--- src/rtl/prefetch_queue.sv ---
// Instruction-byte prefetch queue. Fetches 16-bit words from PS:PC over a
// req/ack bus port and presents a head-aligned byte window to the
// pre-decoder, which retires a variable number of bytes per cycle.
module prefetch_queue #(
   parameter int DEPTH = 6
) (
   input  logic               clk,
   input  logic               reset_n,
   input  logic               fetch_en,
   input  logic               flush,
   input  logic [15:0]        flush_ps,
   input  logic [15:0]        flush_pc,
   output logic               fetch_req,
   output logic [19:0]        fetch_addr,
   input  logic               fetch_ack,
   input  logic [15:0]        fetch_data,
   output logic [8*DEPTH-1:0] q_bytes,
   output logic [3:0]         q_count,
   output logic [15:0]        q_pc,
   input  logic [3:0]         consume
);

   localparam logic [3:0] DEPTH_L = 4'(DEPTH);

   typedef enum logic [1:0] {
      IDLE    = 2'd0,
      WAIT    = 2'd1,
      DISCARD = 2'd2
   } state_t;

   state_t             state;
   state_t             state_next;
   logic               req_next;
   logic [15:0]        fetch_ps;
   logic [15:0]        fetch_pc;
   logic [3:0]         consume_eff;
   logic [3:0]         kept;
   logic [3:0]         need;
   logic [3:0]         count_next;
   logic               take;
   logic               issue;
   logic [15:0]        word;
   logic [8*DEPTH-1:0] bytes_next;

   // Datapath: retire consumed bytes, append fetched bytes, decide on a new fetch.
   // NOTE: every signal written in always_comb gets a value on every path, otherwise a latch is inferred.
   always_comb begin
      // An over-consume is clamped so the queue empties rather than wrapping.
      consume_eff = (consume > q_count) ? q_count : consume;
      kept        = q_count - consume_eff;
      // An odd PC returns only the high byte of the word.
      need        = fetch_pc[0] ? 4'd1 : 4'd2;
      word        = fetch_pc[0] ? {8'h00, fetch_data[15:8]} : fetch_data;
      take        = (state == WAIT) && fetch_ack && !flush;
      count_next  = kept + (take ? need : 4'd0);
      // Space is judged after this cycle's retirement, so issuing resumes right after a consume.
      issue       = (state == IDLE) && fetch_en && !flush && ((DEPTH_L - kept) >= need);
      // Bytes above q_count are always zero, so the right shift leaves a clean tail for the append.
      bytes_next  = q_bytes >> {consume_eff, 3'b000};
      if (take) begin
         bytes_next = bytes_next | ({{(8*DEPTH-16){1'b0}}, word} << {kept, 3'b000});
      end
   end

   // FSM state register.
   // NOTE: sequential state uses non-blocking assignments so every flop samples pre-edge values.
   always_ff @(posedge clk or negedge reset_n) begin
      if (!reset_n) begin
         state     <= IDLE;
         fetch_req <= 1'b0;
      end else begin
         state     <= state_next;
         fetch_req <= req_next;
      end
   end

   // FSM next state: a flush never aborts a bus cycle, it only marks the data for discard.
   always_comb begin
      state_next = state;
      case (state)
         IDLE: begin
            if (issue) state_next = WAIT;
         end
         WAIT: begin
            if (fetch_ack)  state_next = IDLE;
            else if (flush) state_next = DISCARD;
         end
         DISCARD: begin
            if (fetch_ack) state_next = IDLE;
         end
         default: state_next = IDLE;
      endcase
   end

   // FSM outputs: the request is held for as long as a bus cycle is open.
   always_comb begin
      req_next = (state_next != IDLE);
   end

   // Queue window, head PC, fetch pointer and registered bus address.
   // NOTE: the byte window is reset along with the rest because unused bytes must read as zero.
   always_ff @(posedge clk or negedge reset_n) begin
      if (!reset_n) begin
         q_bytes    <= '0;
         q_count    <= 4'd0;
         q_pc       <= 16'h0000;
         fetch_ps   <= 16'h0000;
         fetch_pc   <= 16'h0000;
         fetch_addr <= 20'h00000;
      end else begin
         if (flush) begin
            q_bytes  <= '0;
            q_count  <= 4'd0;
            q_pc     <= flush_pc;
            fetch_ps <= flush_ps;
            fetch_pc <= flush_pc;
         end else begin
            q_bytes <= bytes_next;
            q_count <= count_next;
            q_pc    <= q_pc + {12'h000, consume_eff};
            // PC wraps within the segment; PS never changes here.
            if (take) fetch_pc <= fetch_pc + {12'h000, need};
         end
         if (issue) fetch_addr <= {fetch_ps, 4'h0} + {4'h0, fetch_pc};
      end
   end

   // Retiring more bytes than are present is a pre-decoder bug.
   a_no_underflow : assert property (@(posedge clk) disable iff (!reset_n)
      !flush |-> (consume <= q_count))
      else $error("prefetch_queue: consume exceeds q_count");

endmodule

--- config.mk ---
export PLATFORM = ihp-sg13g2
export DESIGN_NAME = prefetch_queue
export DESIGN_NICKNAME = d
export VERILOG_FILES = /design/src/rtl/prefetch_queue.sv
export SDC_FILE = /design/constraint.sdc
export NUM_CORES = 1
export LEC_CHECK = 0
export BUFFER_PORTS_ARGS = -buffer_cell sg13g2_buf_1
export CAP_MARGIN = 10
export CORE_UTILIZATION = 62
export DETAILED_ROUTE_END_ITERATION = 16
export GPL_ROUTABILITY_DRIVEN = 0
export PLACE_DENSITY = 0.87
export SLEW_MARGIN = 25
export SYNTH_ARGS = -nofsm -noshare
export SYNTH_HDL_FRONTEND = slang
export SYNTH_SLANG_ARGS = --single-unit
--- constraint.sdc ---
create_clock -name clk -period 3.6 [get_ports clk]
set_clock_uncertainty 0.05 [all_clocks]
set_input_delay 1.08 -clock clk [delete_from_list [all_inputs] [get_ports clk]]
set_output_delay 1.08 -clock clk [all_outputs]
set_load 0.05 [all_outputs]
# Yosys cells after proc, flatten, opt, wreduce, memory -nomap -nowiden
# Index checks and enable logic that the tools add are counted.
[classes] magnitude_cmp=2 n_shift=2 mux=15 n_reduce_logical=9 bitwise=1 n_addsub=6 eq_ne=2
[ops] operator="$mux 48" n=2
[ops] operator="$mux 16" n=4
[ops] operator="$or 48x48->48" n=1
[ops] operator="$shl 16x7->48" n=1
[ops] operator="$shr 48x7->48" n=1
[ops] operator="$add 20x16->20" n=1
[ops] operator="$add 16x2->16" n=1
[ops] operator="$add 16x4->16" n=1
[ops] operator="$mux 2" n=6
[ops] operator="$mux 4" n=2
[ops] operator="$pmux 2 s3" n=1
[ops] operator="$logic_and 1x1->1" n=5
[ops] operator="$add 4x2->4" n=1
[ops] operator="$ge 4x2->1" n=1
[ops] operator="$gt 4x4->1" n=1
[ops] operator="$reduce_bool 2->1" n=2
[ops] operator="$sub 3x4->4 const A" n=1
[ops] operator="$sub 4x4->4" n=1
[ops] operator="$eq 2x1->1 const B" n=1
[ops] operator="$eq 2x2->1 const B" n=1
[ops] operator="$logic_not 2->1" n=1
[ops] operator="$logic_not 1->1" n=1
[word_totals] register_bits=123

# Depth between registers and ports, before layout
# Gate-level depths: netlist (run 1).
[depth] ltp_word=9 depth_mapped=16

# Worst setup path before layout (run 1)
# OpenSTA, ideal clock, no wires.
[synth_timing] path_type="input-to-reg" startpoint="input port consume[0]" endpoint="register fetch_addr[16]" t_required_ps=3426 n_path_buf=5 arrival_ps=2618 stages=15 path_slack_ps=808 path_cell_list="nor2b_1 > o21ai_1 > nand4_1 > and2_1 > buf_1 > nand2b_1 > buf_4 > and2_1 > buf_2 > a21o_1 > a21oi_1 > buf_2 > buf_2 > nor2_1 > a21oi_1"
[synth_between] elab_chain_len=6
[synth_lines] item="start, declared" line="20" source="input logic [3:0] consume"
[synth_lines] item="$gt 4x4->1" line="49" source="consume_eff = (consume > q_count) ? q_count : consume;"
[synth_lines] item="$mux 4 (*)" line="49"
[synth_lines] item="$sub 4x4->4 (*)" line="50" source="kept = q_count - consume_eff;"
[synth_lines] item="$sub 3x4->4 (*)" line="57" source="issue = (state == IDLE) && fetch_en && !flush && ((DEPTH_L - kept) >= need);"
[synth_lines] item="$ge 4x2->1 (*)" line="57"
[synth_lines] item="$logic_and 1x1->1 (*)" line="57"
[synth_lines] item="end signal, assigned" line="124" source="if (issue) fetch_addr <= {fetch_ps, 4'h0} + {4'h0, fetch_pc};"
[synth_lines] item="end, declared" line="14" source="output logic [19:0] fetch_addr,"
# Every way passes the cells marked *; elsewhere a longest branch is shown, timed or not.
# A chain may end at the register's enable or synchronous reset.

# Worst setup path in the final report (run 1)
[layout_timing] startpoint="input port consume[0]" endpoint="register q_pc[13]"
[layout_between] elab_chain_len=4
[layout_lines] item="$gt 4x4->1" line="49"
[layout_lines] item="$mux 4 (*)" line="49"
[layout_lines] item="$add 16x4->16 (*)" line="120" source="q_pc <= q_pc + {12'h000, consume_eff};"
[layout_lines] item="$mux 16 (*)" line="111" source="if (flush) begin"
[layout_lines] item="end signal, assigned" line="114" source="q_pc <= flush_pc;"
[layout_lines] item="end signal, assigned" line="120"
[layout_lines] item="end, declared" line="19" source="output logic [15:0] q_pc,"
# Marks and branches as above.

==> impl_metrics.tcl, run 1 <==
set metrics [dict create \
    setup-tns-final_ns 0 \
    crit_path_cell_trace "buf_1 > nor2b_1 > o21ai_1 > nand4_1 > a21o_1 > a21oi_2 > nand3_1 > a221oi_1 > a22oi_1 > buf_1 > or4_1 > nand3_1" \
    slowest_delay_ns 0.36 \
    fin_crit_sh_pct 85.1 \
    ys.flop_type "dfrbpq_1" \
    area_growth_syn_to_layout_pct 18.5 \
    cts-root-buf "buf_8" \
    grt.overflow.total 0 \
    status "finished, violations left" \
    grt_pass1_vias 7378 \
    clkPwrFrac_pct 40.2 \
    fmax_mhz 327 \
    cts_tree "done" \
    r2r_end "q_pc[13]$_DFF_PN0_" \
    violations "max-fanout violations" \
    fin_util_pct 76.0 \
    synth.most_common_cell "dfrbpq_1" \
    min_path_type "reg -> reg" \
    crit_path_end_kind "flip-flop" \
    rrSetupSlack_ns 1.10 \
    num-fill-cells 928 \
    post-route-cell-area_um2 17000 \
    hold_end "fetch_addr[14]$_DFFE_PN0P_" \
    multi_input_comb_area_um2 7580 \
    power_density_nw_per_um2 272 \
    p_leak_nw 458 \
    antenna_found_initial 0 \
    combPwrFrac_pct 14.0 \
    n_tap_cell 0 \
    path_clk_slew_ns 0.02 \
    synthTopCellsByArea "dfrbpq_1, mux2_1, o21ai_1" \
    maxCapViolCount 0 \
    clk_path_buf_depth 3 \
    p_switching_mw 1.05 \
    io_pins 146 \
    drc 0 \
    path_buf_inv 2 \
    switching_share_pct 22.7 \
    place_inst 1059 \
    drt_first_pass_iters 4 \
    critPathTopFamily "compound AO/OA/AOI/OAI gates" \
    yosys_warnings 1 \
    start_util_pct 64.2 \
    io_buffers 145 \
    vdd.ir_drop.worst_uv 8210 \
    internal-power_mw 3.57 \
    dpl_cell_area_um2 15500 \
    grt_max_degree 17 \
    critPathKind "in -> reg" \
    layout.nets 1167 \
    rsz0062_at_grt "false" \
    wl_per_cell_um 30.1 \
    r2r-start "q_count[0]$_DFF_PN0_" \
    hold_depth 2 \
    hold_violations 0 \
    ys_seq_area_share_pct 42.0 \
    synth_area_leader_cell "dfrbpq_1" \
    setup_violations 0 \
    fp-row-count 39 \
    cts.sinks 123 \
    hpwl_um 24700 \
    worstMarginPinSlew_ns 0.555 \
    hp-start "fetch_addr[14]$_DFFE_PN0P_" \
    min_period_ns 3.06 \
    route.vias.total 7607 \
    die_area_um2 35000 \
    cts_resized 0 \
    clk_latency_ns 0.38 \
    syn_area_per_cell_um2 15.9 \
    ys_ff_latch 123 \
    viasPerCell 6.83 \
    yosys-top-cells-count "dfrbpq_1, nor2_1, mux2_1, o21ai_1, a21oi_1" \
    syn_inst 900 \
    drt_wl_total_um 33500 \
    cts_max_level 5 \
    postCtsHoldBufs 0 \
    drive_gt1_share_pct 4.85 \
    crit_arrival_ns 3.25 \
    cts_buffers 49 \
    worstPathRequired_ns 3.79 \
    worstSetupStartpointType "input port" \
    slew_headroom_pct 77.9 \
    setup_slack_ns 0.538 \
    die_w_um 187 \
    report.final.slew_viol_count 0 \
    place_ws_ns 0.292 \
    synth_fp_nets 957 \
    final_cells 1113 \
    die_h_um 187 \
    grt_pass1_wl_um 51200 \
    reg2reg_depth 11 \
    core_area_um2 22400 \
    ant_nets 0 \
    cp_slowest_cell "a221oi_1" \
    synth_top_area_share_pct 42.0 \
    synthDistinctLibCells 32 \
    n_antenna_cell 0 \
    critical_path_depth 12 \
    seqPwrFrac_pct 45.8 \
    cts_setup_buffers 0 \
    synth_area_um2 14400 \
    grt_util_all_layers_pct 12.7 \
    critPathMaxFanout 7 \
    drv_fanout 1 \
    seqCellArea_um2 6030 \
    drt-initial-drc-count 593 \
]
metrics by stage:
stage / power (mW) / hold WS, ns
floorplan: 2.58 / 0.246
global placement: 2.75 / 0.241
detailed placement: 2.77 / 0.243
CTS: 4.62 / 0.252
global route: 4.76 / 0.266
finish: 4.62 / 0.249
cells by family (layout without fill, tap and decap cells):
family,after synthesis,after routing,synth area share (%)
muxes,89,89,13.5
and+or+nand+nor,318,318,19.3
DFF,123,123,42.0
AOI/OAI and AO/OA,220,220,15.4
xor gates and xnor gates,46,46,4.65
buffers and inverters,104,317,5.17
flip-flops by register name, indices dropped and copies added, names as in the netlist:
| signal | count |
|---|---|
| fetch_pc | 16 |
| state | 2 |
| q_bytes | 48 |
| fetch_addr | 20 |
| fetch_req | 1 |
| q_pc | 16 |
| q_count | 4 |
| fetch_ps | 16 |
worst reg2reg max path, stage by stage (launching register included):
cell      delay, ns
dfrbpq_1       0.24
nor2b_1        0.10
o21ai_1        0.18
nand4_1        0.21
a21o_1         0.18
a21oi_2        0.11
nand3_1        0.21
a221oi_1       0.36
a22oi_1        0.29
buf_1          0.19
or4_1          0.21
nand3_1        0.05
area by class of cell:
type,instances,share of cell area (%)
Clock buffer,49,8.85
Multi-Input combinational cell,673,44.6
Inverter,25,0.800
Sequential cell,123,35.4
Timing Repair Buffer,238,10.2
Clock inverter,5,0.160
cells in the final DEF, fill, tap and decap left out, drive strengths merged:
| cell type | synthesis | final |
|---|---|---|
| nand2 | 65 | 65 |
| a21oi | 70 | 70 |
| xnor2 | 33 | 33 |
| nor2 | 78 | 78 |
| and3 | 6 | 6 |
| o21ai | 70 | 70 |
| nand3 | 41 | 41 |
| or4 | 6 | 6 |
| buf | 79 | 287 |
| nand2b | 13 | 13 |
| a22oi | 54 | 54 |
| a221oi | 9 | 9 |
| or3 | 1 | 1 |
| mux2 | 73 | 73 |
| nand4 | 11 | 11 |
| inv | 25 | 30 |
| dfrbpq | 123 | 123 |
| nand3b | 8 | 8 |
| or2 | 23 | 23 |
| nor2b | 29 | 29 |
| nor4 | 3 | 3 |
| and4 | 3 | 3 |
| and2 | 19 | 19 |
| nor3 | 12 | 12 |
| mux4 | 16 | 16 |
| a21o | 17 | 17 |
| xor2 | 13 | 13 |
power groups by stage:
stage | sequential (mW) | combinational [mW] | clock (mW)
final | 2.12 | 0.649 | 1.86
after global routing | 2.13 | 0.694 | 1.93
after CTS | 2.12 | 0.650 | 1.86
after detailed placement | 2.13 | 0.642 | 0
after global placement | 2.12 | 0.628 | 0
after floorplan | 2.27 | 0.316 | 0
worst max path at each step:
| stage | startpoint | endpoint | slack [ns] |
|---|---|---|---|
| after floorplan | consume[0] | fetch_addr[16]$_DFFE_PN0P_ | 0.81 |
| after global placement | consume[0] | q_pc[12]$_DFF_PN0_ | 0.35 |
| after detailed placement | consume[0] | q_pc[13]$_DFF_PN0_ | 0.29 |
| after CTS | consume[0] | q_pc[13]$_DFF_PN0_ | 0.64 |
| after global routing | consume[0] | q_pc[13]$_DFF_PN0_ | 0.35 |
| final | consume[0] | q_pc[13]$_DFF_PN0_ | 0.54 |
metal layers:
layer,wire (um),track usage [%]
Metal4,1970,0.552
Metal3,15100,20.0
Metal2,16500,31.6
Metal5,4,0
(Power assumes the default switching activity.)
==> run 2, diff against run 1 <==
- ABC_AREA: not set -> 1
- PLACE_DENSITY: 0.87 -> 0.88
- REMOVE_ABC_BUFFERS: not set -> 1
==> impl_metrics.tcl, run 2 <==
set metrics [dict create \
    ant_nets 0 \
    drt_first_pass_iters 4 \
    area_growth_syn_to_layout_pct 21.1 \
    drt_wl_total_um 30900 \
    hold_violations 0 \
    setup_violations 0 \
    grt.overflow.total 0 \
    syn_inst 983 \
    cpMostUsedCell "nand3_1" \
    cts_resized 0 \
    clk_latency_ns 0.36 \
    cts_max_level 5 \
    syn_area_per_cell_um2 13.9 \
    cts_setup_buffers 0 \
    cts.sinks 123 \
    synthDistinctLibCells 29 \
    synth_comb_area_leader "simple AND/OR/NAND/NOR gates" \
    synth.most_common_cell "nand2_1" \
    status "finished, violations left" \
    die_w_um 183 \
    violations "max-fanout violations" \
    final_common_cell "buf_1" \
    ys.flop_type "dfrbpq_1" \
    min_path_type "reg -> reg" \
    cts-root-buf "buf_8" \
    io_pins 146 \
    viasPerCell 6.23 \
    synth_mux_area_share_pct 4.93 \
    cts_tree "done" \
    fp-row-count 38 \
    num-fill-cells 904 \
    core_area_um2 21200 \
    drv_fanout 1 \
    p_leak_nw 408 \
    slowest_delay_ns 0.25 \
    critPathKind "in -> reg" \
    rsz0062_at_grt "false" \
    antenna_found_initial 0 \
    clk_path_buf_depth 3 \
    yosys_warnings 1 \
    critPathTopFamily "simple AND/OR/NAND/NOR gates" \
    hpwl_um 23600 \
    route.vias.total 7635 \
    n_tap_cell 0 \
    ys_ff_latch 123 \
    grt_pass1_wl_um 48600 \
    die_area_um2 33600 \
    start_util_pct 64.2 \
    fin_crit_sh_pct 87.9 \
    maxCapViolCount 0 \
    fin_util_pct 77.7 \
    critPathMaxFanout 8 \
    worstMarginPinSlew_ns 0.416 \
    die_h_um 183 \
    setup_slack_ns 0.437 \
    vdd.ir_drop.worst_uv 5670 \
    synth_top_area_share_pct 44.2 \
    cts_buffers 49 \
    worstSetupStartpointType "input port" \
    fmax_mhz 316 \
    n_antenna_cell 0 \
    dpl_cell_area_um2 15000 \
    layout.nets 1280 \
    synth-simple-area-share_pct 21.7 \
    largest_reg_flops 48 \
    report.final.slew_viol_count 0 \
    wl_per_cell_um 25.2 \
    io_buffers 145 \
    path_buf_inv 3 \
    postCtsHoldBufs 0 \
    multi_input_comb_area_um2 6620 \
    grt_util_all_layers_pct 12.3 \
    layout_common_cells "buf_1, nand2_1, dfrbpq_1, a21oi_1, o21ai_1" \
    place_ws_ns 0.147 \
    synth_area_leader_cell "dfrbpq_1" \
    ys_seq_area_share_pct 44.2 \
    drc 0 \
    post-route-cell-area_um2 16500 \
    setup-tns-final_ns 0 \
    crit_arrival_ns 3.35 \
    grt_max_degree 17 \
    drt-initial-drc-count 634 \
    seqCellArea_um2 6030 \
    synth_area_um2 13600 \
    yosys-top-cells-count "nand2_1, dfrbpq_1, a21oi_1, o21ai_1, nor2_1" \
    slew_headroom_pct 83.4 \
    regMostFlops "q_bytes" \
    grt_pass1_vias 7442 \
    power_density_nw_per_um2 307 \
    top_regs "q_bytes: 48 flops, fetch_addr: 20 flops" \
    synthTopCellsByArea "dfrbpq_1, nand2_1, a21oi_1" \
    crit_path_end_kind "flip-flop" \
    crit_path_cell_trace "buf_1 > xnor2_1 > nand3_1 > nand2_2 > nand2_2 > nand2b_1 > o21ai_1 > buf_1 > inv_8 > nand2_2 > nand3_1 > nand4_1 > nor3_2 > nand4_1 > nor3_2 > nand3_1 > nand2b_2 > nand3_1 > nand2_1" \
    synth-xor-area-share_pct 3.20 \
    worstPathRequired_ns 3.79 \
    path_clk_slew_ns 0.02 \
    synth_compound_area_share_pct 18.7 \
    cp_slowest_cell "nand4_1" \
    drive_gt1_share_pct 5.06 \
    min_period_ns 3.16 \
]
==> run 2: changes by cell type after synthesis, moves of 23 or more <==
cell / before / now
inv_1: 25 / 90
or2_1: 23 / 0
a22oi_1: 54 / 22
a21oi_1: 68 / 116
nand2_1: 65 / 177
nor2b_1: 29 / 4
mux2_1: 73 / 37
o21ai_1: 70 / 114
==> run 2: path summary, 6_finish.rpt <==
kind | end | depth (start not counted) | slack, ns | startpoint
setup / recovery | q_pc[15]$_DFF_PN0_ | 19 | 0.44 | consume[2]
hold / removal | fetch_addr[0]$_DFFE_PN0P_ | 2 | 0.23 | fetch_addr[0]$_DFFE_PN0P_
setup reg to reg | q_pc[15]$_DFF_PN0_ | 18 | 1.01 | q_count[2]$_DFF_PN0_
hold reg to reg | fetch_addr[0]$_DFFE_PN0P_ | 2 | 0.23 | fetch_addr[0]$_DFFE_PN0P_
max in group asynchronous | q_count[0]$_DFF_PN0_ | 4 | 1.71 | reset_n
min in group asynchronous | q_bytes[38]$_DFF_PN0_ | 1 | 1.03 | reset_n
==> run 2: through the flow <==
| step | hold slack [ns] | total power [mW] | instances |
|---|---|---|---|
| after floorplan | 0.232 | 2.92 | 921 |
| after global placement | 0.228 | 3.19 | 1172 |
| after detailed placement | 0.229 | 3.21 | 1172 |
| after CTS | 0.239 | 5.07 | 1226 |
| after global routing | 0.253 | 5.25 | 1226 |
| final | 0.234 | 5.06 | 1226 |
==> run 2: layout make-up <==
cell class,count,area share [%]
inverter,91,3.08
clock buffer,49,9.11
sequential,123,36.5
timing repair buffer,251,11.0
clock inverter,5,0.165
multi-input combinational,707,40.1
==> run 2: kinds of logic after synthesis <==
kind of cell,Yosys count
DFF,123
muxes,37
buffers and inverters,153
and+or+nand+nor,370
AOI/OAI and AO/OA,270
xor gates and xnor gates,30
==> run 2: metal layers <==
layer / vias up / global-route usage, % / wire [um]
Metal1: 3840 / - / -
Metal2: 3403 / 31.4 / 15300
Metal3: 375 / 18.5 / 13000
Metal4: 17 / 0.935 / 2410
Metal5: - / 0 / 138
==> run 2: report_power, final <==
group	internal, mW	switching (mW)
Combinational	0.316	0.718
Sequential	2.10	0.0824
Clock	1.32	0.527
==> run 2: worst reg2reg max path, stage delays in order, from the launching register on <==
cell	delay, ns
dfrbpq_1	0.21
xnor2_1	0.14
nand3_1	0.12
nand2_2	0.07
nand2_2	0.11
nand2b_1	0.08
o21ai_1	0.08
buf_1	0.22
inv_8	0.06
nand2_2	0.06
nand3_1	0.06
nand4_1	0.17
nor3_2	0.19
nand4_1	0.25
nor3_2	0.22
nand3_1	0.18
nand2b_2	0.05
nand3_1	0.08
nand2_1	0.05
==> run 3, diff against run 2 <==
- ABC_AREA: 1 -> not set
- PLACE_DENSITY: 0.88 -> 0.87
==> impl_metrics.tcl, run 3 (synthesized netlist as in run 1, its figures left out) <==
set metrics [dict create \
    status "finished, violations left" \
    violations "max-fanout violations" \
    min_period_ns 3.05 \
    critPathMaxFanout 7 \
    die_w_um 187 \
    setup_violations 0 \
    io_buffers 145 \
    route.vias.total 7725 \
    area_growth_syn_to_layout_pct 18.5 \
    clk_path_buf_depth 3 \
    core_area_um2 22400 \
    internal-power_mw 3.57 \
    dr_wl_metal3_um 14300 \
    critPathTopFamily "compound AO/OA/AOI/OAI gates" \
    clk_latency_ns 0.37 \
    post-route-cell-area_um2 17000 \
    slowest_delay_ns 0.26 \
    hpwl_um 24900 \
    crit_path_cell_trace "buf_1 > nor2b_1 > o21ai_1 > nand4_1 > a21o_1 > a21oi_2 > nand3_1 > a221oi_1 > buf_1 > a22oi_1 > buf_1 > or2_1 > a221oi_1" \
    min_path_type "reg -> reg" \
    dr_wl_metal4_um 2750 \
    vdd.ir_drop.worst_uv 5980 \
    die_h_um 187 \
    wl_per_cell_um 30.5 \
    drive_gt1_share_pct 5.13 \
    p_switching_mw 1.05 \
    seqPwrFrac_pct 45.8 \
    path_buf_inv 3 \
    antenna_found_initial 0 \
    rsz0062_at_grt "false" \
    grt_util_all_layers_pct 12.9 \
    multi_input_comb_area_um2 7580 \
    slew_headroom_pct 77.4 \
    start_util_pct 64.2 \
    top_regs "q_bytes: 48 flops, fetch_addr: 20 flops" \
    num-fill-cells 917 \
    switching_share_pct 22.7 \
    wl_metal2_um 16700 \
    crit_path_end_kind "flip-flop" \
    fp-row-count 39 \
    n_tap_cell 0 \
    p_leak_nw 460 \
    worstMarginPinSlew_ns 0.566 \
    cts_buffers 49 \
    fmax_mhz 328 \
    setup-tns-final_ns 0 \
    largest_reg_flops 48 \
    power_density_nw_per_um2 272 \
    postCtsHoldBufs 0 \
    cts-root-buf "buf_8" \
    worstSetupStartpointType "input port" \
    drt-initial-drc-count 718 \
    layout_common_cells "buf_1, dfrbpq_1, nor2_1, mux2_1, o21ai_1" \
    grt_pass1_wl_um 52500 \
    grt.overflow.total 0 \
    cpMostUsedCell "buf_1" \
    clkPwrFrac_pct 40.0 \
    ant_nets 0 \
    seqCellArea_um2 6030 \
    path_clk_slew_ns 0.02 \
    viasPerCell 6.95 \
    fin_crit_sh_pct 84.8 \
    cts_resized 0 \
    regMostFlops "q_bytes" \
    io_pins 146 \
    dpl_cell_area_um2 15500 \
    critPathKind "in -> reg" \
    hold_violations 0 \
    layout.nets 1165 \
    report.final.slew_viol_count 0 \
    worstPathRequired_ns 3.78 \
    place_inst 1057 \
    drv_fanout 1 \
    maxCapViolCount 0 \
    cts_setup_buffers 0 \
    cts_max_level 5 \
    final_cells 1111 \
    grt_pass1_vias 7511 \
    crit_arrival_ns 3.23 \
    cp_slowest_cell "a22oi_1" \
    drt_wl_total_um 33900 \
    cts.sinks 123 \
    drc 0 \
    n_antenna_cell 0 \
    die_area_um2 35000 \
    cts_tree "done" \
    grt_max_degree 17 \
    combPwrFrac_pct 14.2 \
    final_common_cell "buf_1" \
    drt_first_pass_iters 4 \
]
==> run 3: cell count changes in the layout (fill, tap and decap cells not counted), sizes merged, moves of 16 or more <==
cell and change:
nand2 -117, and2 +17, mux2 +36, a22oi +32
or2 +23, nor2b +23, mux4 +16, o21ai -44
inv -66, a21oi -46
==> run 3: metal layers <==
metal	part of all wire [%]	GRT usage [%]
Metal3	42	19.5
Metal5	0.62	0.102
Metal2	49	32.7
Metal4	8.1	0.911
==> run 3: area by class of cell <==
cell class	instances	area share, %
clock inverter	5	0.160
multi-input combinational	673	44.6
inverter	25	0.800
timing repair buffer	236	10.1
clock buffer	49	8.85
sequential	123	35.4
==> run 3: power by group through the flow <==
stage | Combinational, mW | Clock [mW] | Sequential, mW
after floorplan | 0.271 | 0 | 2.29
after global placement | 0.630 | 0 | 2.12
after detailed placement | 0.645 | 0 | 2.13
after CTS | 0.655 | 1.85 | 2.12
after global routing | 0.700 | 1.93 | 2.13
final | 0.654 | 1.85 | 2.12
==> run 3: stage by stage <==
stage	worst slack, ns	util [%]	total power [mW]	hold slack, ns
after floorplan	0.286	-	2.56	0.246
after global placement	0.425	69.2	2.75	0.239
after detailed placement	0.307	69.2	2.77	0.242
after CTS	0.640	76.0	4.62	0.261
after global routing	0.449	76.0	4.76	0.277
final	0.549	76.0	4.62	0.259
==> run 3: worst register-to-register path, delay by kind of cell, from the launching register on <==
family | cells | stage delay [ns]
AOI/OAI and AO/OA | 6 | 1.03
buffers and inverters | 2 | 0.35
DFF | 1 | 0.23
and+or+nand+nor | 4 | 0.67
==> run 3: worst paths after layout <==
path | start | endpoint | slack (ns) | depth (start not counted)
setup / recovery | consume[0] | q_pc[14]$_DFF_PN0_ | 0.55 | 13
hold / removal | fetch_addr[11]$_DFFE_PN0P_ | fetch_addr[11]$_DFFE_PN0P_ | 0.26 | 2
setup reg to reg | q_count[0]$_DFF_PN0_ | q_pc[14]$_DFF_PN0_ | 1.12 | 12
hold reg to reg | fetch_addr[11]$_DFFE_PN0P_ | fetch_addr[11]$_DFFE_PN0P_ | 0.26 | 2
max in group asynchronous | reset_n | q_bytes[43]$_DFF_PN0_ | 1.75 | 4
min in group asynchronous | reset_n | fetch_pc[11]$_DFFE_PN0P_ | 1.14 | 2
